--- src/rtl/store_buffer_pkg.sv ---
// Shared memory-path types for the store buffer, data memory and MEM stage.
package mips_mem_pkg;

    localparam int SB_DEPTH = 4;
    localparam int SB_IDX_W = 10;

    typedef struct packed {
        logic [31:0] addr;
        logic [31:0] data;
        logic [31:0] pc;
    } sb_entry_t;

    // Word index used to decide whether two byte addresses hit the same word.
    function automatic logic [SB_IDX_W-1:0] word_idx(input logic [31:0] addr);
        return addr[SB_IDX_W+1:2];
    endfunction

endpackage

--- src/rtl/store_buffer_if.sv ---
// Store, load-forward and data-memory drain signals of the store buffer.
interface store_buffer_if;

    logic        st_valid;
    logic [31:0] st_addr;
    logic [31:0] st_data;
    logic [31:0] st_pc;
    logic        st_ready;
    logic [31:0] ld_addr;
    logic        ld_hit;
    logic [31:0] ld_data;
    logic        dm_grant;
    logic        dm_memwrite;
    logic [31:0] dm_addr;
    logic [31:0] dm_invalue;
    logic [31:0] dm_pc;
    logic        empty;
    logic        full;

    modport master (
        output st_valid, st_addr, st_data, st_pc, ld_addr, dm_grant,
        input  st_ready, ld_hit, ld_data, dm_memwrite, dm_addr, dm_invalue, dm_pc,
               empty, full
    );

    modport slave (
        input  st_valid, st_addr, st_data, st_pc, ld_addr, dm_grant,
        output st_ready, ld_hit, ld_data, dm_memwrite, dm_addr, dm_invalue, dm_pc,
               empty, full
    );

endinterface

--- src/rtl/store_buffer_fwd_match.sv ---
// Load-forwarding match: scans valid entries youngest-first (from tail-1) and
// returns the data of the first word-index match.
module sb_fwd_match
    import mips_mem_pkg::*;
#(
    parameter  int DEPTH = SB_DEPTH,
    parameter  int IDX_W = SB_IDX_W,
    localparam int PTR_W = $clog2(DEPTH),
    localparam int CNT_W = $clog2(DEPTH + 1)
) (
    input  sb_entry_t        entries [DEPTH],
    input  logic [PTR_W-1:0] head,
    input  logic [CNT_W-1:0] count,
    input  logic [IDX_W-1:0] ld_idx,
    output logic             hit,
    output logic [31:0]      data
);

    logic [PTR_W-1:0] slot;

    // NOTE: every variable driven here gets a default before the loop, so no
    // path leaves it unassigned and no latch is inferred.
    always_comb begin
        hit  = 1'b0;
        data = '0;
        slot = '0;
        for (int k = 0; k < DEPTH; k++) begin
            // k = 0 is the youngest entry (tail-1); pointer arithmetic wraps mod DEPTH.
            slot = head + PTR_W'(count) - PTR_W'(k + 1);
            if (!hit && (CNT_W'(k) < count) &&
                (entries[slot].addr[IDX_W+1:2] == ld_idx)) begin
                hit  = 1'b1;
                data = entries[slot].data;
            end
        end
    end

endmodule

--- src/rtl/store_buffer.sv ---
// In-order word store buffer: absorbs CPU stores, drains one per granted cycle
// to data memory, and forwards buffered data to younger loads.
module store_buffer
    import mips_mem_pkg::*;
#(
    parameter int DEPTH = SB_DEPTH,
    parameter int IDX_W = SB_IDX_W
) (
    input logic           clk,
    input logic           reset,
    store_buffer_if.slave bus
);

    localparam int PTR_W = $clog2(DEPTH);
    localparam int CNT_W = $clog2(DEPTH + 1);

    sb_entry_t        entries [DEPTH];
    logic [PTR_W-1:0] head;
    logic [PTR_W-1:0] tail;
    logic [CNT_W-1:0] count;

    logic is_full;
    logic is_empty;
    logic enq;
    logic drain;

    assign is_full  = (count == CNT_W'(DEPTH));
    assign is_empty = (count == '0);
    // A slot freed by this cycle's drain only becomes usable next cycle.
    assign enq      = bus.st_valid && !is_full;
    assign drain    = !is_empty && bus.dm_grant;

    // NOTE: sequential state is updated with non-blocking assignments so every
    // register samples pre-edge values regardless of statement order.
    always_ff @(posedge clk) begin
        if (reset) begin
            head  <= '0;
            tail  <= '0;
            count <= '0;
        end else begin
            if (enq)   tail <= tail + PTR_W'(1);
            if (drain) head <= head + PTR_W'(1);
            unique case ({enq, drain})
                2'b10:   count <= count + CNT_W'(1);
                2'b01:   count <= count - CNT_W'(1);
                default: count <= count;
            endcase
        end
    end

    // NOTE: the entry array has no reset; count alone decides which entries
    // are live, so stale contents after reset are never observed.
    always_ff @(posedge clk) begin
        if (enq) begin
            entries[tail] <= '{addr: bus.st_addr, data: bus.st_data, pc: bus.st_pc};
        end
    end

    sb_fwd_match #(.DEPTH(DEPTH), .IDX_W(IDX_W)) u_fwd (
        .entries (entries),
        .head    (head),
        .count   (count),
        .ld_idx  (bus.ld_addr[IDX_W+1:2]),
        .hit     (bus.ld_hit),
        .data    (bus.ld_data)
    );

    always_comb begin
        bus.dm_addr    = '0;
        bus.dm_invalue = '0;
        bus.dm_pc      = '0;
        if (!is_empty) begin
            bus.dm_addr    = entries[head].addr;
            bus.dm_invalue = entries[head].data;
            bus.dm_pc      = entries[head].pc;
        end
    end

    assign bus.dm_memwrite = drain;
    assign bus.st_ready    = !is_full;
    assign bus.empty       = is_empty;
    assign bus.full        = is_full;

endmodule

--- src/flat_wrapper.sv ---
// flat-port wrapper written by rule: the top's interface ports become plain ports
module store_buffer_flat import mips_mem_pkg::*;
#(
    parameter int DEPTH = SB_DEPTH,
    parameter int IDX_W = SB_IDX_W
)
  (clk, reset, bus_st_valid, bus_st_addr, bus_st_data, bus_st_pc, bus_ld_addr, bus_dm_grant, bus_st_ready, bus_ld_hit, bus_ld_data, bus_dm_memwrite, bus_dm_addr, bus_dm_invalue, bus_dm_pc, bus_empty, bus_full);
  store_buffer_if bus_i ();
  input logic clk;
  input logic reset;
  input wire logic [$bits(bus_i.st_valid)-1:0] bus_st_valid;
  input wire logic [$bits(bus_i.st_addr)-1:0] bus_st_addr;
  input wire logic [$bits(bus_i.st_data)-1:0] bus_st_data;
  input wire logic [$bits(bus_i.st_pc)-1:0] bus_st_pc;
  input wire logic [$bits(bus_i.ld_addr)-1:0] bus_ld_addr;
  input wire logic [$bits(bus_i.dm_grant)-1:0] bus_dm_grant;
  output wire logic [$bits(bus_i.st_ready)-1:0] bus_st_ready;
  output wire logic [$bits(bus_i.ld_hit)-1:0] bus_ld_hit;
  output wire logic [$bits(bus_i.ld_data)-1:0] bus_ld_data;
  output wire logic [$bits(bus_i.dm_memwrite)-1:0] bus_dm_memwrite;
  output wire logic [$bits(bus_i.dm_addr)-1:0] bus_dm_addr;
  output wire logic [$bits(bus_i.dm_invalue)-1:0] bus_dm_invalue;
  output wire logic [$bits(bus_i.dm_pc)-1:0] bus_dm_pc;
  output wire logic [$bits(bus_i.empty)-1:0] bus_empty;
  output wire logic [$bits(bus_i.full)-1:0] bus_full;
  assign bus_i.st_valid = bus_st_valid;
  assign bus_i.st_addr = bus_st_addr;
  assign bus_i.st_data = bus_st_data;
  assign bus_i.st_pc = bus_st_pc;
  assign bus_i.ld_addr = bus_ld_addr;
  assign bus_i.dm_grant = bus_dm_grant;
  assign bus_st_ready = bus_i.st_ready;
  assign bus_ld_hit = bus_i.ld_hit;
  assign bus_ld_data = bus_i.ld_data;
  assign bus_dm_memwrite = bus_i.dm_memwrite;
  assign bus_dm_addr = bus_i.dm_addr;
  assign bus_dm_invalue = bus_i.dm_invalue;
  assign bus_dm_pc = bus_i.dm_pc;
  assign bus_empty = bus_i.empty;
  assign bus_full = bus_i.full;
  store_buffer #(.DEPTH(DEPTH), .IDX_W(IDX_W)) u_core (.clk(clk), .reset(reset), .bus(bus_i));
endmodule
--- config.mk ---
export PLATFORM = asap7
export DESIGN_NAME = store_buffer_flat
export DESIGN_NICKNAME = d
export VERILOG_FILES = /design/src/rtl/store_buffer_pkg.sv /design/src/rtl/store_buffer_if.sv /design/src/rtl/store_buffer_fwd_match.sv /design/src/rtl/store_buffer.sv /design/src/flat_wrapper.sv
export SDC_FILE = /design/constraint.sdc
export NUM_CORES = 1
export LEC_CHECK = 0
export BUFFER_PORTS_ARGS = -buffer_cell BUFx3_ASAP7_75t_R
export CAP_MARGIN = 20
export CELL_PAD_IN_SITES_DETAIL_PLACEMENT = 0
export CELL_PAD_IN_SITES_GLOBAL_PLACEMENT = 1
export CORE_ASPECT_RATIO = 1.4
export CORE_MARGIN = 1
export CORE_UTILIZATION = 47
export CORNER = TC
export CTS_CLUSTER_DIAMETER = 10
export CTS_CLUSTER_SIZE = 30
export DETAILED_ROUTE_END_ITERATION = 8
export PLACE_DENSITY_LB_ADDON = 0.1
export REMOVE_ABC_BUFFERS = 1
export SLEW_MARGIN = 20
export SYNTH_ARGS = -nofsm -noshare
export SYNTH_HDL_FRONTEND = slang
export SYNTH_SLANG_ARGS = --single-unit
--- constraint.sdc ---
# times in ps, capacitances in fF
create_clock -name clk -period 620 [get_ports clk]
set_input_delay 31 -clock clk [delete_from_list [all_inputs] [get_ports clk]]
set_output_delay 31 -clock clk [all_outputs]
set_load 5 [all_outputs]
== Yosys cells after proc, flatten, opt, wreduce, memory -nomap -nowiden ==
Cells that the tools add are included.

* Add/sub/neg operators: 8
* Multipliers: 0
* Div/mod/pow operators: 0
* $lt $le $gt $ge: 11
* Equality and inequality tests: 7
* Shift-type cells: 0
* Muxes and demuxes: 30
* Bitwise logic cells: 6
* Reduce and logical (&&, ||, !) cells: 17

{| class="wikitable"
|+ Operator list
! cell !! number
|-
| $bmux W96 S2 || 5
|-
| $mux W76 || 8
|-
| $bwmux W384 || 1
|-
| $mux W96 || 3
|-
| $mux W32 || 7
|-
| $demux W96 S2 || 1
|-
| $eq A10 B10 Y1 || 4
|-
| $ge A3 B3 Y1 const B || 6
|-
| $not A2 Y3 || 6
|-
| $logic_and A1 B1 Y1 || 10
|-
| $lt A1 B3 Y1 const A || 2
|-
| $lt A2 B3 Y1 const A || 2
|-
| $pmux W3 S2 || 1
|-
| $logic_not A1 Y1 || 5
|-
| $add A2 B1 Y2 const B || 2
|-
| $mux W1 || 4
|-
| $sub A2 B2 Y2 const B || 2
|-
| $add A3 B1 Y3 const B || 1
|-
| $eq A3 B3 Y1 const B || 1
|-
| $logic_not A3 Y1 || 1
|-
| $lt A3 B1 Y1 const B || 1
|-
| $sub A3 B1 Y3 const B || 1
|-
| $add A2 B2 Y2 || 1
|-
| $eq A2 B1 Y1 const B || 1
|-
| other kinds (3) || 3
|}

* Bits in registers: 391
* Latch bits: 0
* RAM bits: 0
* Memory bits (read-only): 0
* Input port bits: 132
* Output and inout port bits: 133
* Logic and storage cells: 94
* Memories: 0

== Longest topological paths before layout ==
* Depth in word-level cells: 21
* Mapped depth: 14
* Depth with buffers taken out: 10

== Hierarchy ==
Synthesis repeated with hierarchy kept, for this count alone.

* Cells, all modules: 3,666
* Area, all modules: 411.316 µm²

{| class="wikitable"
|+ Modules (own cells, without submodules)
! module !! instances !! cells each !! area an instance (µm²) !! sequential area each (µm²)
|-
| store_buffer || 1 || 2,267 || 273.171 || 114.016
|-
| sb_fwd_match || 1 || 1,399 || 138.146 || 0.000
|}

== Worst setup path after synthesis ==
OpenSTA, ideal clock, no wires.

* Path kind: register -> output
* Start: reg u_core.count[0]
* End: out bus_ld_data[12]
* Data arrival time: 487.3 ps
* Data required time: 589.0 ps
* Setup slack: 101.7 ps
* Cell stages (with the launch flop): 15
* Path buffers: 4
* Path through: DFFHQNx1 -> BUFx4f -> XNOR2x2 -> BUFx2 -> AND2x2 -> AO21x1 -> OA21x2 -> XOR2x2 -> AND4x1 -> AOI211x1 -> BUFx3 -> BUFx3 -> OR3x1 -> AO22x1 -> AOI21x1

* Cells in the longest elaborated chain, start to end: 21
* Elaborated cells on any way between the ends: 45
* Classes of those cells: add/sub (4); order compare (4); eq/ne (4); mux (19); bitwise (4); reduce/logical (10)

{| class="wikitable"
|+ Ends and longest elaborated chain
! element !! line !! source
|-
| start: declaration || store_buffer.sv:20 || <nowiki>logic [CNT_W-1:0] count;</nowiki>
|-
| start signal: assignment || store_buffer.sv:44 || <nowiki>2'b10: count <= count + CNT_W'(1);</nowiki>
|-
| start signal: assignment || store_buffer.sv:45 || <nowiki>2'b01: count <= count - CNT_W'(1);</nowiki>
|-
| start signal: assignment || store_buffer.sv:46 || <nowiki>default: count <= count;</nowiki>
|-
| $add A2 B2 Y2 || store_buffer_fwd_match.sv:29 || <nowiki>slot = head + PTR_W'(count) - PTR_W'(k + 1);</nowiki>
|-
| $sub A2 B1 Y2 || store_buffer_fwd_match.sv:29 ||
|-
| $not A2 Y3 (not written as such) || store_buffer_fwd_match.sv:31, store_buffer_fwd_match.sv:33 ||
|-
| $bmux W96 S2 || store_buffer_fwd_match.sv:31, store_buffer_fwd_match.sv:33 ||
|-
| $mux W76 (not written as such) (2 in series) || store_buffer_fwd_match.sv:33 || <nowiki>data = entries[slot].data;</nowiki>
|-
| $eq A10 B10 Y1 || store_buffer_fwd_match.sv:31 || <nowiki>(entries[slot].addr[IDX_W+1:2] == ld_idx)) begin</nowiki>
|-
| $logic_and A1 B1 Y1 || store_buffer_fwd_match.sv:30 || <nowiki>if (!hit && (CNT_W'(k) < count) &&</nowiki>
|-
| $mux W1 || store_buffer_fwd_match.sv:30 ||
|-
| $logic_not A1 Y1 || store_buffer_fwd_match.sv:30 ||
|-
| $logic_and A1 B1 Y1 (2 in series) || store_buffer_fwd_match.sv:30 ||
|-
| $mux W1 || store_buffer_fwd_match.sv:30 ||
|-
| $logic_not A1 Y1 || store_buffer_fwd_match.sv:30 ||
|-
| $logic_and A1 B1 Y1 (2 in series) || store_buffer_fwd_match.sv:30 ||
|-
| $mux W1 || store_buffer_fwd_match.sv:30 ||
|-
| $logic_not A1 Y1 || store_buffer_fwd_match.sv:30 ||
|-
| $logic_and A1 B1 Y1 (2 in series) || store_buffer_fwd_match.sv:30 ||
|-
| $mux W32 (*) || store_buffer_fwd_match.sv:30 ||
|-
| end: declaration || flat_wrapper.sv:19 || <nowiki>output wire logic [$bits(bus_i.ld_data)-1:0] bus_ld_data;</nowiki>
|}

Every way passes the cells marked *; elsewhere a longest branch is shown, timed or not. The select of a mux whose other input is x is not followed.

== Worst setup path in the final report ==
* Start: reg u_core.head[0]
* End: out bus_ld_data[7]

* Cells in the longest elaborated chain, start to end: 21
* Elaborated cells on any way between the ends: 41
* Classes of those cells: add/sub (4); eq/ne (4); mux (19); bitwise (4); reduce/logical (10)

{| class="wikitable"
|+ Ends and longest elaborated chain
! element !! line !! source
|-
| start: declaration || store_buffer.sv:18 || <nowiki>logic [PTR_W-1:0] head;</nowiki>
|-
| start signal: assignment || store_buffer.sv:42 || <nowiki>if (drain) head <= head + PTR_W'(1);</nowiki>
|-
| $add A2 B2 Y2 (*) || store_buffer_fwd_match.sv:29 ||
|-
| $sub A2 B1 Y2 || store_buffer_fwd_match.sv:29 ||
|-
| $not A2 Y3 (not written as such) || store_buffer_fwd_match.sv:31, store_buffer_fwd_match.sv:33 ||
|-
| $bmux W96 S2 || store_buffer_fwd_match.sv:31, store_buffer_fwd_match.sv:33 ||
|-
| $mux W76 (not written as such) (2 in series) || store_buffer_fwd_match.sv:33 ||
|-
| $eq A10 B10 Y1 || store_buffer_fwd_match.sv:31 ||
|-
| $logic_and A1 B1 Y1 || store_buffer_fwd_match.sv:30 ||
|-
| $mux W1 || store_buffer_fwd_match.sv:30 ||
|-
| $logic_not A1 Y1 || store_buffer_fwd_match.sv:30 ||
|-
| $logic_and A1 B1 Y1 (2 in series) || store_buffer_fwd_match.sv:30 ||
|-
| $mux W1 || store_buffer_fwd_match.sv:30 ||
|-
| $logic_not A1 Y1 || store_buffer_fwd_match.sv:30 ||
|-
| $logic_and A1 B1 Y1 (2 in series) || store_buffer_fwd_match.sv:30 ||
|-
| $mux W1 || store_buffer_fwd_match.sv:30 ||
|-
| $logic_not A1 Y1 || store_buffer_fwd_match.sv:30 ||
|-
| $logic_and A1 B1 Y1 (2 in series) || store_buffer_fwd_match.sv:30 ||
|-
| $mux W32 (*) || store_buffer_fwd_match.sv:30 ||
|}

Marked as above.

==> results.txt <==
status: complete, but fails checks
failing checks: negative setup slack
area of the core: 743 um^2
Die ar.: 865 um^2
M3 GRT Util: 0.268
Nets: 3688
DRT Wirelength: 9070 um
share of layout cells above drive strength 1: 0.440
post-synthesis register bit count: 391
Ports: 265
GP Congestion: 0.565
worst endpoint required time: 589 ps
TritonRoute pass-1 iters: 4
Worst-path clk slew: 26 ps
max-cap viol count: 0
worst path bufs/invs: 4
Int Power: 3.22 mW
vias in the first global route: 26500
Design Area, Final: 418 um^2
CP dominant cell by count: OR3x1
final hold vios: 0
hold slack final: 5.90 ps
Die H: 34.4 um
final setup fails: 32
Crit path largest cell delay: 85 ps
Die W: 25.1 um
pwr dens: 12900 mW/mm^2
Pleak: 383 nW
Rel. slew slack: 0.124
cell area after placement: 369 um^2
root buffer cell: BUFx8
min Tclk post-route: 669 ps
CP endpoint kind: primary output
CTS tree: done
CTS max path bufs: 3
Routed M2 length: 3400 um
CP max stage cell: DFFHQNx3
Filler cells: 4051
HPWL Detailed: 5460 um
Cells after Synth: 3033
GR Layer Usage M2: 0.273
worst-case vdd ir drop: 5080 uV
Crit path max-delay family: simple AND/OR/NAND/NOR gates
first-pass GRT wire length: 13700 um
busiest grt layer: M2
ANT cells: 0
combinational power share: 0.633
clock sinks: 391
CTS Buf Count: 21
Fin Setup TNS: -1255 ps
Ys Warns: 1
GR Overflow Total: 0
cell area after synthesis: 352 um^2
clock latency on the worst-skew pair: 96 ps
Setup crit start kind: register
post-route ant nets: 0
Mapped Avg Cell Area: 0.116 um^2
M4 wire len: 795 um
Switch Pwr: 2.15 mW
Core Rows: 119
commonest non-fill, non-tap cells in the layout: AO21x1 (541), BUFx2 (393), DFFHQNx1 (388), NOR2x1 (316), BUFx3 (305)
Distinct cells, synth: 34
largest net degree at the start of global routing: 140
WL M3: 4650 um
crit-path cells: XOR2x2 > BUFx3 > BUFx10 > AND2x2 > OR3x1 > AO33x2 > OR3x1 > OR4x1 > AO211x2 > BUFx12f > OR3x1 > AO32x1 > AOI21x1 > BUFx3
switching part of the total: 0.400
H-tree levels: 1
DR WL/cell: 2.38 um
Crit Path Category: register to primary output
RSZ-0062 raised after global routing: true
Final Power: 5.37 mW
Tcrit/Tclk final: 1.08
multi-input logic area: 211 um^2
Setup Skew: 12.3 ps
Tot GR Track Use: 0.121
commonest non-fill, non-tap cell in the layout: AO21x1
Non-Filler Instances: 3805
Max Fanout on Critical Path: 26
via count: 28600
Starting Density: 0.474
Worst Path Arrival: 638 ps
Reg power frac: 0.264
1st-iter DRT viols: 600
Max Freq: 1490 MHz
Area Growth Syn to Fin: 18.6%
Clk pwr share: 0.103
placed insts: 3326
post-DR vias/cell: 7.52
IO buf count: 242
DR DRC count: 0
Final Max Tran Viols: 0
Worst Max-Slew Pin Slew: 280 ps
HP Class: input port to register
Seq/Total Area, Yosys: 0.324
GR Layer Usage M4: 0.0224
Seq. cell area: 114 um^2
final worst slack: -49.1 ps
[what timing repair did]
| item | in CTS | in global routing |
|---|---|---|
| hold buffers | 393 | 0 |
| hold endpoints to repair | 391 | 0 |
| setup buffers | 24 | 12 |
| endpoints found under the setup margin | 33 | 33 |
| gates cloned | 12 | 2 |
| gates resized for setup | 55 | 16 |
| pin swaps | 15 | 22 |
[through the flow]
| step | util | setup slack [ps] |
|---|---|---|
| 6_report | 0.563 | -49.1 |
| 3_3_place_gp | 0.497 | 28.1 |
| 2_1_floorplan | - | -1879 |
| 4_1_cts | 0.559 | -48.8 |
| 5_1_grt | 0.563 | -61.6 |
| 3_5_place_dp | 0.497 | 28.7 |
[area by class of cell]
class	instances	share of cell area
Clock buffer	22	0.0161
Clock inverter	12	0.00834
Inverter	206	0.0216
Multi-Input combinational cell	2178	0.504
Sequential cell	391	0.273
Tap cell	238	0.0166
Timing Repair Buffer	758	0.160
[power by group through the flow]
| stage | registers (mW) | clock network, mW | logic (mW) |
|---|---|---|---|
| 2_1_floorplan | 1.47 | 0 | 2.65 |
| 4_1_cts | 1.42 | 0.562 | 3.35 |
| 5_1_grt | 1.44 | 0.581 | 3.54 |
| 6_report | 1.42 | 0.555 | 3.40 |
| 3_5_place_dp | 1.45 | 0 | 3.14 |
| 3_3_place_gp | 1.44 | 0 | 3.11 |
[tightest hold or removal path: cells and delay by family]
family	cells	cell delay, ps
compound gates	1	21
buf+inv	4	68
[final timing paths]
check                           depth (start not counted)  slack, ps                from             endpoint
worst min-delay path                                    5          6     bus_st_addr[20]  u_core.entries[372]
worst min register to register                          2         70  u_core.entries[16]   u_core.entries[16]
worst max register to register                          9        161     u_core.count[0]  u_core.entries[125]
worst max-delay path                                   14        -49      u_core.head[0]       bus_ld_data[7]
[per-layer routing]
layer | vias up | part of all wire
M1 | 11300 | -
M2 | 15700 | 0.37
M3 | 1488 | 0.51
M4 | 185 | 0.088
M5 | 0 | 0.024
M6 | 0 | 0
M7 | - | 0
[cells in the mapped netlist, drive strengths merged]
| master | count | area, um^2 |
|---|---|---|
| AO22 | 26 | 3.41 |
| AOI211 | 9 | 1.57 |
| AO211 | 2 | 0.467 |
| XNOR2 | 23 | 3.70 |
| OR2 | 46 | 4.02 |
| OR3 | 120 | 10.5 |
| AND2 | 284 | 24.8 |
| OR5 | 1 | 0.117 |
| AND5 | 3 | 0.350 |
| DFFHQN | 391 | 114 |
| AOI22 | 13 | 1.90 |
| BUF | 260 | 19.7 |
| OAI21 | 27 | 3.15 |
| NOR2 | 317 | 27.7 |
| AND3 | 17 | 1.49 |
| NOR3 | 14 | 2.25 |
| AND4 | 7 | 0.729 |
| OA21 | 183 | 18.7 |
| AO33 | 1 | 0.146 |
| NAND2 | 231 | 20.2 |
| INV | 206 | 9.01 |
| OR4 | 3 | 0.306 |
| NAND3 | 6 | 0.962 |
| AOI21 | 64 | 7.46 |
| XOR2 | 11 | 1.76 |
| AO32 | 9 | 1.05 |
| AO21 | 541 | 47.3 |
| AO221 | 1 | 0.146 |
| OA211 | 217 | 25.3 |
[cells by family (layout without fill, tap and decap cells)]
| logic type | Yosys count | count (layout) | synth area share |
|---|---|---|---|
| AO/OA/AOI/OAI | 1093 | 1093 | 0.314 |
| XOR/XNOR | 34 | 36 | 0.0155 |
| buffers and inverters | 466 | 998 | 0.0814 |
| flip-flops | 391 | 391 | 0.324 |
| AND/OR/NAND/NOR | 1049 | 1049 | 0.265 |
[sequential cells by signal (all words and copies together) (netlist names)]
name,count
u_core.head,2
u_core.entries,384
u_core.tail,2
u_core.count,3
Power figures use the tool's default switching activity.
